$ cat src/rtl/dem_ctrl_pkg.sv
// Shared encodings for the 1 Hz up/down counting demo controller.
package dem_ctrl_pkg;

  typedef enum logic [1:0] {
    STOP = 2'd0,
    UP   = 2'd1,
    DOWN = 2'd2
  } state_t;

  typedef enum logic [1:0] {
    MODE_UP   = 2'b00,
    MODE_DN   = 2'b01,
    MODE_PP   = 2'b10,
    MODE_HOLD = 2'b11
  } mode_t;

  localparam logic UD_UP = 1'b0;
  localparam logic UD_DN = 1'b1;

endpackage

$ cat src/rtl/dem8bit_ctrl_tick_gen.sv
// Prescaler: one-cycle tick every CLK_HZ/TICK_HZ cycles while enabled.
module tick_gen #(
  parameter int unsigned CLK_HZ  = 50_000_000,
  parameter int unsigned TICK_HZ = 1
) (
  input  logic clk,
  input  logic reset,
  input  logic en,
  output logic tick
);

  localparam int unsigned DIV = CLK_HZ / TICK_HZ;
  localparam int unsigned PW  = (DIV > 1) ? $clog2(DIV) : 1;

  logic [PW-1:0] r_pcnt;
  logic          r_tick;

  // tick is registered one count early so it is high exactly while pcnt == DIV-1
  always_ff @(posedge clk or posedge reset) begin
    if (reset) begin
      r_pcnt <= '0;
      r_tick <= 1'b0;
    end else if (!en) begin
      r_pcnt <= '0;
      r_tick <= 1'b0;
    end else begin
      r_tick <= (r_pcnt == PW'(DIV - 2));
      r_pcnt <= (r_pcnt == PW'(DIV - 1)) ? '0 : r_pcnt + PW'(1);
    end
  end

  assign tick = r_tick;

endmodule

$ cat src/rtl/dem8bit_ctrl.sv
// Run/direction controller: issues step/ud strobes to an up/down counter
// once per prescaler tick, with wrap, ping-pong and manual flip handling.
module dem8bit_ctrl
  import dem_ctrl_pkg::*;
#(
  parameter int unsigned CLK_HZ  = 50_000_000,
  parameter int unsigned TICK_HZ = 1,
  parameter int unsigned N       = 8
) (
  input  logic         clk,
  input  logic         reset,
  input  logic         sw_run,
  input  logic [1:0]   sw_mode,
  input  logic         btn_flip,
  input  logic [N-1:0] lo_lim,
  input  logic [N-1:0] hi_lim,
  input  logic [N-1:0] q,
  output logic         step,
  output logic         ud,
  output logic [1:0]   state,
  output logic         tick,
  output logic         err
);

  state_t r_state, w_state_nx, w_cur;
  logic   r_step, r_ud, r_err;
  logic   w_step_nx, w_ud_nx, w_err_nx, w_d, w_tick;
  mode_t  w_mode;

  assign w_mode = mode_t'(sw_mode);

  tick_gen #(
    .CLK_HZ (CLK_HZ),
    .TICK_HZ(TICK_HZ)
  ) u_tick_gen (
    .clk  (clk),
    .reset(reset),
    .en   (sw_run),
    .tick (w_tick)
  );

  always_ff @(posedge clk or posedge reset) begin
    if (reset) begin
      r_state <= STOP;
      r_step  <= 1'b0;
      r_ud    <= UD_UP;
      r_err   <= 1'b0;
    end else begin
      r_state <= w_state_nx;
      r_step  <= w_step_nx;
      r_ud    <= w_ud_nx;
      r_err   <= w_err_nx;
    end
  end

  always_comb begin
    w_state_nx = r_state;
    w_step_nx  = 1'b0;
    w_ud_nx    = r_ud;
    w_cur      = r_state;
    w_d        = UD_UP;
    w_err_nx   = (w_mode == MODE_PP) && (lo_lim >= hi_lim);

    if (!sw_run || (w_mode == MODE_HOLD)) begin
      w_state_nx = STOP;
    end else if (r_state == STOP) begin
      w_state_nx = (w_mode == MODE_DN) ? DOWN : UP;
    end else if (!r_err) begin
      // a flip in the tick cycle feeds the flipped direction into the bound check
      if ((w_mode == MODE_PP) && btn_flip)
        w_cur = (r_state == UP) ? DOWN : UP;
      case (w_mode)
        MODE_UP: w_d = UD_UP;
        MODE_DN: w_d = UD_DN;
        default: begin
          if (w_cur == UP) w_d = (q >= hi_lim) ? UD_DN : UD_UP;
          else             w_d = (q <= lo_lim) ? UD_UP : UD_DN;
        end
      endcase
      w_state_nx = w_cur;
      if (w_tick) begin
        w_step_nx  = 1'b1;
        w_ud_nx    = w_d;
        w_state_nx = (w_d == UD_DN) ? DOWN : UP;
      end
    end
  end

  assign step  = r_step;
  assign ud    = r_ud;
  assign state = r_state;
  assign tick  = w_tick;
  assign err   = r_err;

endmodule

$ cat config.mk
export PLATFORM = ihp-sg13g2
export DESIGN_NAME = dem8bit_ctrl
export DESIGN_NICKNAME = d
export VERILOG_FILES = /design/src/rtl/dem_ctrl_pkg.sv /design/src/rtl/dem8bit_ctrl_tick_gen.sv /design/src/rtl/dem8bit_ctrl.sv
export SDC_FILE = /design/constraint.sdc
export NUM_CORES = 1
export LEC_CHECK = 0
export ABC_AREA = 0
export ABC_CLOCK_PERIOD_IN_PS = 1800
export BUFFER_PORTS_ARGS = -buffer_cell sg13g2_buf_2
export CAP_MARGIN = 20
export CORE_MARGIN = 20
export CORE_UTILIZATION = 50
export CTS_BUF_LIST = sg13g2_buf_8
export DETAILED_ROUTE_END_ITERATION = 10
export GPL_ROUTABILITY_DRIVEN = 1
export PLACE_DENSITY = 0.73
export SYNTH_ARGS = -nofsm -noshare
export SYNTH_HDL_FRONTEND = slang
export SYNTH_SLANG_ARGS = --single-unit
$ cat constraint.sdc
create_clock -name clk -period 1.8 [get_ports clk]
set_input_delay 0 -clock clk [delete_from_list [all_inputs] [get_ports clk]]
set_output_delay 0 -clock clk [all_outputs]
set_load 0.1 [all_outputs]
==> impl_metrics.tcl, run 1 <==
set metrics [dict create \
    first_iter_violations 68 \
    gp_congestion 0.538 \
    wl_metal2_um 3160 \
    grt_pass1_wl_um 10300 \
    drt-total-wl_um 6140 \
    seqPwrFrac_pct 57.3 \
    io_pins 36 \
    clkPwrFrac_pct 31.9 \
    cts_hold_buf 0 \
    overflow 0 \
    powerDensity_mw_per_mm2 407 \
    nNetsFinal 330 \
    clock-sinks 32 \
    critical_path_required_ps 1850 \
    cts_tree "done" \
    dr.pass1.iters 4 \
    synth_compound_area_share_pct 12.9 \
    yosysWarnings 1 \
    syn_nets 274 \
    area_growth_pct 16.7 \
    synth_comb_area_leader "simple AND/OR/NAND/NOR gates" \
    reg2reg_depth 9 \
    switching_share_pct 17.8 \
    path_cells "nand4_1 -> nor3_2 -> and3_2 -> nand2_2 -> nor4_2 -> buf_1 -> nand3_1 -> xnor2_1 -> nor2_1" \
    antenna_found_initial 0 \
    core_area_mm2 0.00674 \
    start_util_pct 53.8 \
    slowest_stage "dfrbpq_1" \
    wl_per_cell_um 20.6 \
    rows 21 \
    numCtsBuffers 9 \
    fp.dieW_um 125 \
    cts_setup_buffers 0 \
    n_antenna_cell 0 \
    synth_cell_types 29 \
    path_class "reg2reg" \
    postSynthCellCount 244 \
    drv_fanout 0 \
    hp-class "in2reg" \
    final_cells 298 \
    fin_crit_sh_pct 87.5 \
    dpl.hpwl_um 4910 \
    cp.arrival_ps 1620 \
    final_common_cell "buf_2" \
    slew_violations 0 \
    slowest_delay_ps 220 \
    via_per_inst 5.88 \
    grt_pass1_vias 1849 \
    fin_setup_tns_ps 0 \
    clockRootBuffer "buf_8" \
    p_int_w 0.00141 \
    synthSimpleGateAreaFrac_pct 28.4 \
    slew_headroom_pct 88.6 \
    setup_viol 0 \
    hold_viol 0 \
    cp_max_fo 5 \
    nWellTaps 0 \
    final_cell_mix "36 x buf_2, 32 x dfrbpq_1, 22 x inv_1" \
    cts.clk_slew.worst_paths_ps 20 \
    grt_use_total_pct 5.82 \
    cellLeakagePower_nw 180 \
    synthMuxAreaShare_pct 0 \
    clk_latency_ps 170 \
    ant_nets 0 \
    grt_max_degree 9 \
    dp_cells 286 \
    dieArea_mm2 0.0157 \
    tightest_slew_ps 286 \
    metal4_length_um 60 \
    htreeDepth 3 \
    synth-seq-cells 32 \
    syn_avg_cell_area_um2 14.9 \
    fin_skew_ps 2.35 \
    p_comb_share_pct 10.8 \
    max_cap_violations 0 \
    io_buffer_count 35 \
    metal3_length_um 2920 \
    cts_resized 0 \
    drive_gt1_share_pct 16.8 \
    period_minus_slack_ps 1570 \
    endpoint_kind "register" \
    synth_top_flop_cell "dfrbpq_1" \
    synth_area_mm2 0.00363 \
    ys_seq_area_share_pct 43.2 \
    run_status "completed" \
    vias 1752 \
    switching_power_w 0.000306 \
    crit_path_start_kind "register" \
    drc 0 \
    synth_xor_xnor_area_share_pct 11.6 \
    fmax_ghz 0.635 \
    dieHeight_um 125 \
    clockBufferDepth 2 \
    hold_depth 3 \
    peakVddDrop_mv 3.63 \
    grt_setup_unrepaired "false" \
]
[kinds of logic (layout without fill, tap and decap cells)]
logic type | after synthesis | in the layout
XOR/XNOR | 29 | 29
buffers and inverters | 25 | 79
AO/OA/AOI/OAI | 45 | 45
flip-flops | 32 | 32
AND/OR/NAND/NOR | 113 | 113
[worst max-delay path: cells and delay by family, from the launching register on]
kind / cells / cell delay (ps)
XOR/XNOR: 1 / 110
buffers and inverters: 1 / 120
flip-flops: 1 / 220
AND/OR/NAND/NOR: 7 / 990
[routing by layer]
| layer | part of all wire, % | GRT usage, % |
|---|---|---|
| Metal2 | 51 | 13.6 |
| Metal3 | 48 | 10.1 |
| Metal4 | 0.98 | 0 |
| Metal5 | 0 | 0 |
[Yosys cell counts, types with 9 or more instances]
| cell type | count | area share (%) |
|---|---|---|
| nor2b_1 | 9 | 2.3 |
| xor2_1 | 14 | 5.6 |
| nor2_1 | 20 | 4.0 |
| o21ai_1 | 18 | 4.5 |
| dfrbpq_1 | 32 | 43 |
| and2_1 | 14 | 3.5 |
| a21oi_1 | 11 | 2.8 |
| nand3_1 | 12 | 3.0 |
| inv_1 | 22 | 3.3 |
| nand2_1 | 16 | 3.2 |
| xnor2_1 | 15 | 6.0 |
| nand2b_1 | 11 | 2.8 |
[final cells by class]
class,instances,area (µm²)
multi-input combinational,187,1920
inverter,22,120
sequential,32,1570
timing repair buffer,48,414
fill,353,2510
clock buffer,9,212
[power groups by stage]
stage / clock (W) / sequential [W] / combinational (W)
after floorplan: 0 / 0.00103 / 0.0000889
after global placement: 0 / 0.000993 / 0.000184
after detailed placement: 0 / 0.000994 / 0.000185
after CTS: 0.000559 / 0.000987 / 0.000186
after global routing: 0.000588 / 0.000988 / 0.000205
final: 0.000549 / 0.000987 / 0.000185
[final timing paths]
kind	startpoint	endpoint	slack (ps)
setup / recovery	u_tick_gen.r_pcnt[2]$_DFF_PP0_	u_tick_gen.r_pcnt[25]$_DFF_PP0_	230
hold / removal	lo_lim[7]	err$_DFF_PP0_	60
setup reg to reg	u_tick_gen.r_pcnt[2]$_DFF_PP0_	u_tick_gen.r_pcnt[25]$_DFF_PP0_	230
hold reg to reg	ud$_DFFE_PP0P_	ud$_DFFE_PP0P_	300
max in group asynchronous	reset	u_tick_gen.r_pcnt[1]$_DFF_PP0_	1190
min in group asynchronous	reset	err$_DFF_PP0_	130
[metrics by stage]
step	power [W]	hold slack [ps]	instance area [µm²]	setup slack, ps	util (%)
floorplan	0.00112	123	3630	242	-
global placement	0.00118	221	4000	146	59.3
detailed placement	0.00118	225	4000	105	59.3
CTS	0.00173	51.7	4210	88.5	62.4
global route	0.00178	73.6	4230	94.5	62.8
finish	0.00172	58.3	4230	226	62.8
[registers in the layout, indices dropped and copies added (netlist names)]
register           cells
err                    1
state                  2
step                   1
u_tick_gen.r_pcnt     26
u_tick_gen.tick        1
ud                     1
No activity file was read; power rests on OpenSTA's default activity.
==> run 2, diff against run 1 <==
--- a/config.mk
+++ b/config.mk
@@ -14,7 +14,7 @@
 export CTS_BUF_LIST = sg13g2_buf_8
 export DETAILED_ROUTE_END_ITERATION = 10
 export GPL_ROUTABILITY_DRIVEN = 1
-export PLACE_DENSITY = 0.73
+export PLACE_DENSITY_LB_ADDON = 0.25
 export SYNTH_ARGS = -nofsm -noshare
 export SYNTH_HDL_FRONTEND = slang
 export SYNTH_SLANG_ARGS = --single-unit
==> impl_metrics.tcl, run 2 (synthesis results as in run 1) <==
set metrics [dict create \
    rows 21 \
    wl_per_cell_um 20.5 \
    via_per_inst 5.74 \
    grtUsagemetal4_pct 0 \
    grt_use_metal3_pct 9.39 \
    grt_pass1_wl_um 9840 \
    largest_reg_flops 26 \
    start_util_pct 53.8 \
    fin_setup_tns_ps 0 \
    seq_area_mm2 0.00157 \
    crit_path_start_kind "register" \
    antenna_found_initial 0 \
    fin_util_pct 62.7 \
    endpoint "u_tick_gen.r_pcnt[21]$_DFF_PP0_" \
    cellLeakagePower_nw 177 \
    dieHeight_um 125 \
    slowest_stage "dfrbpq_1" \
    n_antenna_cell 0 \
    dpl.hpwl_um 4960 \
    powerDensity_mw_per_mm2 407 \
    fin_skew_ps 4.78 \
    cts_tree "done" \
    tightest_slew_ps 270 \
    htreeDepth 3 \
    ant_nets 0 \
    endpoint_kind "register" \
    grt_setup_unrepaired "false" \
    gp_congestion 0.544 \
    final_common_cell "buf_2" \
    reg2reg_depth 9 \
    grt_pass1_vias 1778 \
    final_cell_mix "36 x buf_2, 32 x dfrbpq_1, 22 x inv_1" \
    io_pins 36 \
    placed_cell_area_mm2 0.00401 \
    grt_use_total_pct 5.53 \
    r2r-start "u_tick_gen.r_pcnt[1]$_DFF_PP0_" \
    clockBufferDepth 2 \
    multiInputGateArea_mm2 0.00192 \
    cts.clk_slew.worst_paths_ps 20 \
    slew_violations 0 \
    path_cells "nand4_1 -> nor3_2 -> and3_2 -> nand2_2 -> nor4_2 -> buf_1 -> nand3_1 -> xor2_1 -> nor2_1" \
    setup_viol 0 \
    cp_max_fo 6 \
    critical_path_required_ps 1840 \
    busiest_layer "Metal2" \
    nWellTaps 0 \
    dr.pass1.iters 4 \
    dieArea_mm2 0.0157 \
    hp-class "in2reg" \
    slew_headroom_pct 89.2 \
    stdcell_area_mm2 0.00423 \
    rrSetupSlack_ps 230 \
    fp.dieW_um 125 \
    hold_viol 0 \
    cts_resized 0 \
    drive_gt1_share_pct 16.8 \
    cp.arrival_ps 1610 \
    core_area_mm2 0.00674 \
    crit-reg2reg-capture "u_tick_gen.r_pcnt[21]$_DFF_PP0_" \
    peakVddDrop_mv 2.72 \
    run_status "completed" \
    fmax_ghz 0.639 \
    drc 0 \
    numCtsBuffers 9 \
    slowest_delay_ps 230 \
    first_iter_violations 62 \
    vias 1706 \
    area_growth_pct 16.5 \
    drv_fanout 0 \
    grt_use_metal2_pct 13.2 \
    clockRootBuffer "buf_8" \
    overflow 0 \
    max_cap_violations 0 \
    finalPower_w 0.00172 \
    cts_hold_buf 0 \
    path_class "reg2reg" \
    clock-sinks 32 \
    fin_crit_sh_pct 87.0 \
    cts_setup_buffers 0 \
    regMostFlops "u_tick_gen.r_pcnt" \
    clk_latency_ps 170 \
    io_buffer_count 35 \
    nNetsFinal 329 \
    drt-total-wl_um 6080 \
    nFillCells 368 \
    crit_path_start "u_tick_gen.r_pcnt[1]$_DFF_PP0_" \
    period_minus_slack_ps 1570 \
    grt_max_degree 9 \
]
[run 2: cell count changes in the layout (fill, tap and decap cells not counted)]
cell / change
buf_1: -1
[run 2: final cells by class]
class,instances,area share [%]
multi-input cells,187,45.4
inverters,22,2.83
clock buffers,9,5.02
flip-flops and latches,32,37.1
repair buffers,47,9.62
[run 2: through the flow]
| step | hold slack (ps) | setup slack (ps) | instances |
|---|---|---|---|
| 4_1_cts | 45.9 | 208 | 297 |
| 3_3_place_gp | 213 | 265 | 288 |
| 3_5_place_dp | 219 | 196 | 288 |
| 2_1_floorplan | 123 | 242 | 244 |
| 6_report | 57.1 | 234 | 297 |
| 5_1_grt | 57.0 | 97.6 | 297 |
[run 2: metal layers]
layer	vias up	routed length [µm]	share of wire (%)
Metal2	725	3220	53
Metal3	18	2780	46
Metal1	963	-	-
Metal5	-	0	0
Metal4	0	88	1.4
[run 2: worst min-delay path by stage]
stage | from | to | depth (start not counted) | slack (ps)
floorplan | sw_mode[0] | err$_DFF_PP0_ | 3 | 120
global placement | sw_run | state[1]$_DFFE_PP0P_ | 3 | 210
detailed placement | sw_run | state[1]$_DFFE_PP0P_ | 3 | 220
CTS | sw_run | state[1]$_DFFE_PP0P_ | 3 | 50
global route | sw_run | state[1]$_DFFE_PP0P_ | 3 | 60
finish | sw_run | state[1]$_DFFE_PP0P_ | 3 | 60
[run 2: critical path: cells and delay by family, from the launching register on]
family	cells	cell delay [ps]
XOR/XNOR	1	110
flip-flops	1	230
AND/OR/NAND/NOR	7	950
buffers and inverters	1	140
[run 2: power breakdown]
| group | switching, W | internal (W) | total, W |
|---|---|---|---|
| Clock | 0.000183 | 0.000365 | 0.000549 |
| Sequential | 0.00000844 | 0.000979 | 0.000987 |
| Combinational | 0.000115 | 0.0000710 | 0.000186 |
| Total | 0.000306 | 0.00142 | 0.00172 |
==> run 3, diff against run 2 <==
--- a/config.mk
+++ b/config.mk
@@ -10,11 +10,12 @@
 export BUFFER_PORTS_ARGS = -buffer_cell sg13g2_buf_2
 export CAP_MARGIN = 20
 export CORE_MARGIN = 20
-export CORE_UTILIZATION = 50
+export CORE_UTILIZATION = 35
 export CTS_BUF_LIST = sg13g2_buf_8
 export DETAILED_ROUTE_END_ITERATION = 10
 export GPL_ROUTABILITY_DRIVEN = 1
 export PLACE_DENSITY_LB_ADDON = 0.25
+export RECOVER_POWER = 50
 export SYNTH_ARGS = -nofsm -noshare
 export SYNTH_HDL_FRONTEND = slang
 export SYNTH_SLANG_ARGS = --single-unit
==> impl_metrics.tcl, run 3 (synthesis results as in run 1) <==
set metrics [dict create \
    cp_max_fo 6 \
    grt_pass1_vias 1821 \
    clockBufferDepth 2 \
    grt_use_total_pct 4.56 \
    nFillCells 629 \
    cts_tree "done" \
    cellLeakagePower_nw 376 \
    critPathTopFamily "simple AND/OR/NAND/NOR gates" \
    reg2reg_depth 9 \
    max_cap_violations 0 \
    io_buffer_count 35 \
    slowest_stage "dfrbpq_1" \
    antenna_found_initial 0 \
    cts.clk_slew.worst_paths_ps 20 \
    run_status "completed" \
    hold_viol 0 \
    clockRootBuffer "buf_8" \
    dieArea_mm2 0.0201 \
    path_buf_inv 1 \
    wl_metal2_um 3180 \
    fin_util_pct 42.4 \
    drv_fanout 0 \
    crit_path_start_kind "register" \
    grt_setup_unrepaired "false" \
    grt_max_degree 9 \
    stdcell_area_mm2 0.00422 \
    rows 26 \
    cts_resized 0 \
    switching_share_pct 18.0 \
    wl_per_cell_um 21.1 \
    area_growth_pct 16.2 \
    hp-class "in2reg" \
    final_cell_mix "32 x dfrbpq_1, 32 x buf_2, 22 x inv_1" \
    tightest_slew_ps 422 \
    dieHeight_um 142 \
    multiInputGateArea_mm2 0.00192 \
    nNetsFinal 329 \
    htreeDepth 3 \
    io_pins 36 \
    dr.pass1.iters 4 \
    final_cells 297 \
    largest_reg_flops 26 \
    clkPwrFrac_pct 32.1 \
    p_int_w 0.00141 \
    drc 0 \
    via_per_inst 5.84 \
    regMostFlops "u_tick_gen.r_pcnt" \
    switching_power_w 0.000311 \
    path_class "reg2reg" \
    metal3_length_um 3060 \
    seq_area_mm2 0.00157 \
    drt-total-wl_um 6270 \
    slew_violations 0 \
    period_minus_slack_ps 1610 \
    vias 1735 \
    fin_skew_ps 1.83 \
    seqPwrFrac_pct 57.2 \
    fin_crit_sh_pct 89.6 \
    gp_congestion 0.546 \
    first_iter_violations 56 \
    metal4_length_um 23 \
    path_cells "nand4_1 -> nor3_2 -> and3_2 -> nand2_2 -> nor4_2 -> buf_1 -> nand3_1 -> xor2_1 -> nor2_1" \
    endpoint_kind "register" \
    setup_viol 0 \
    dp_cells 288 \
    grt_pass1_wl_um 10100 \
    fmax_ghz 0.620 \
    fin_setup_tns_ps 0 \
    peakVddDrop_mv 5.06 \
    cts_hold_buf 0 \
    n_antenna_cell 0 \
    cp.arrival_ps 1660 \
    placed_cell_area_mm2 0.00401 \
    numCtsBuffers 9 \
    cts_setup_buffers 0 \
    overflow 0 \
    slowest_delay_ps 230 \
    clock-sinks 32 \
    drive_gt1_share_pct 15.5 \
    clk_latency_ps 170 \
    nWellTaps 0 \
    hold_depth 2 \
    critical_path_required_ps 1850 \
    slew_headroom_pct 83.2 \
    cp.depth 9 \
    core_area_mm2 0.00995 \
    start_util_pct 36.5 \
    dpl.hpwl_um 5070 \
    p_comb_share_pct 10.8 \
    fp.dieW_um 142 \
    powerDensity_mw_per_mm2 409 \
    ant_nets 0 \
]
run 3: cell type report:
cell class,count,share of cell area (%)
flip-flops and latches,32,37.2
multi-input cells,187,45.5
repair buffers,47,9.46
clock buffers,9,5.03
inverters,22,2.84
run 3: final timing paths:
path	startpoint	endpoint	slack (ps)
max in group asynchronous	reset	u_tick_gen.r_pcnt[10]$_DFF_PP0_	1180
max	u_tick_gen.r_pcnt[1]$_DFF_PP0_	u_tick_gen.r_pcnt[21]$_DFF_PP0_	190
min in group asynchronous	reset	u_tick_gen.r_pcnt[4]$_DFF_PP0_	180
max reg2reg	u_tick_gen.r_pcnt[1]$_DFF_PP0_	u_tick_gen.r_pcnt[21]$_DFF_PP0_	190
min	sw_run	u_tick_gen.r_pcnt[9]$_DFF_PP0_	20
min reg2reg	ud$_DFFE_PP0P_	ud$_DFFE_PP0P_	290
run 3: power groups by stage:
stage	sequential, W	combinational, W	clock, W
4_1_cts	0.000987	0.000187	0.000565
3_3_place_gp	0.000993	0.000186	0
2_1_floorplan	0.00103	0.0000889	0
5_1_grt	0.000987	0.000206	0.000595
3_5_place_dp	0.000994	0.000186	0
6_report	0.000987	0.000186	0.000554
run 3: routing by layer:
layer | track usage [%] | vias to the layer above | part of all wire [%]
Metal1 | - | 963 | -
Metal2 | 10.8 | 761 | 51
Metal3 | 7.81 | 11 | 49
Metal4 | 0 | 0 | 0.37
Metal5 | 0 | - | 0
run 3: metrics by stage:
step	total power, W	hold slack (ps)	setup WS, ps
after detailed placement	0.00118	195	188
final	0.00173	17.2	188
after CTS	0.00174	20.0	181
after global placement	0.00118	190	192
after floorplan	0.00112	123	242
after global routing	0.00179	16.2	66.0
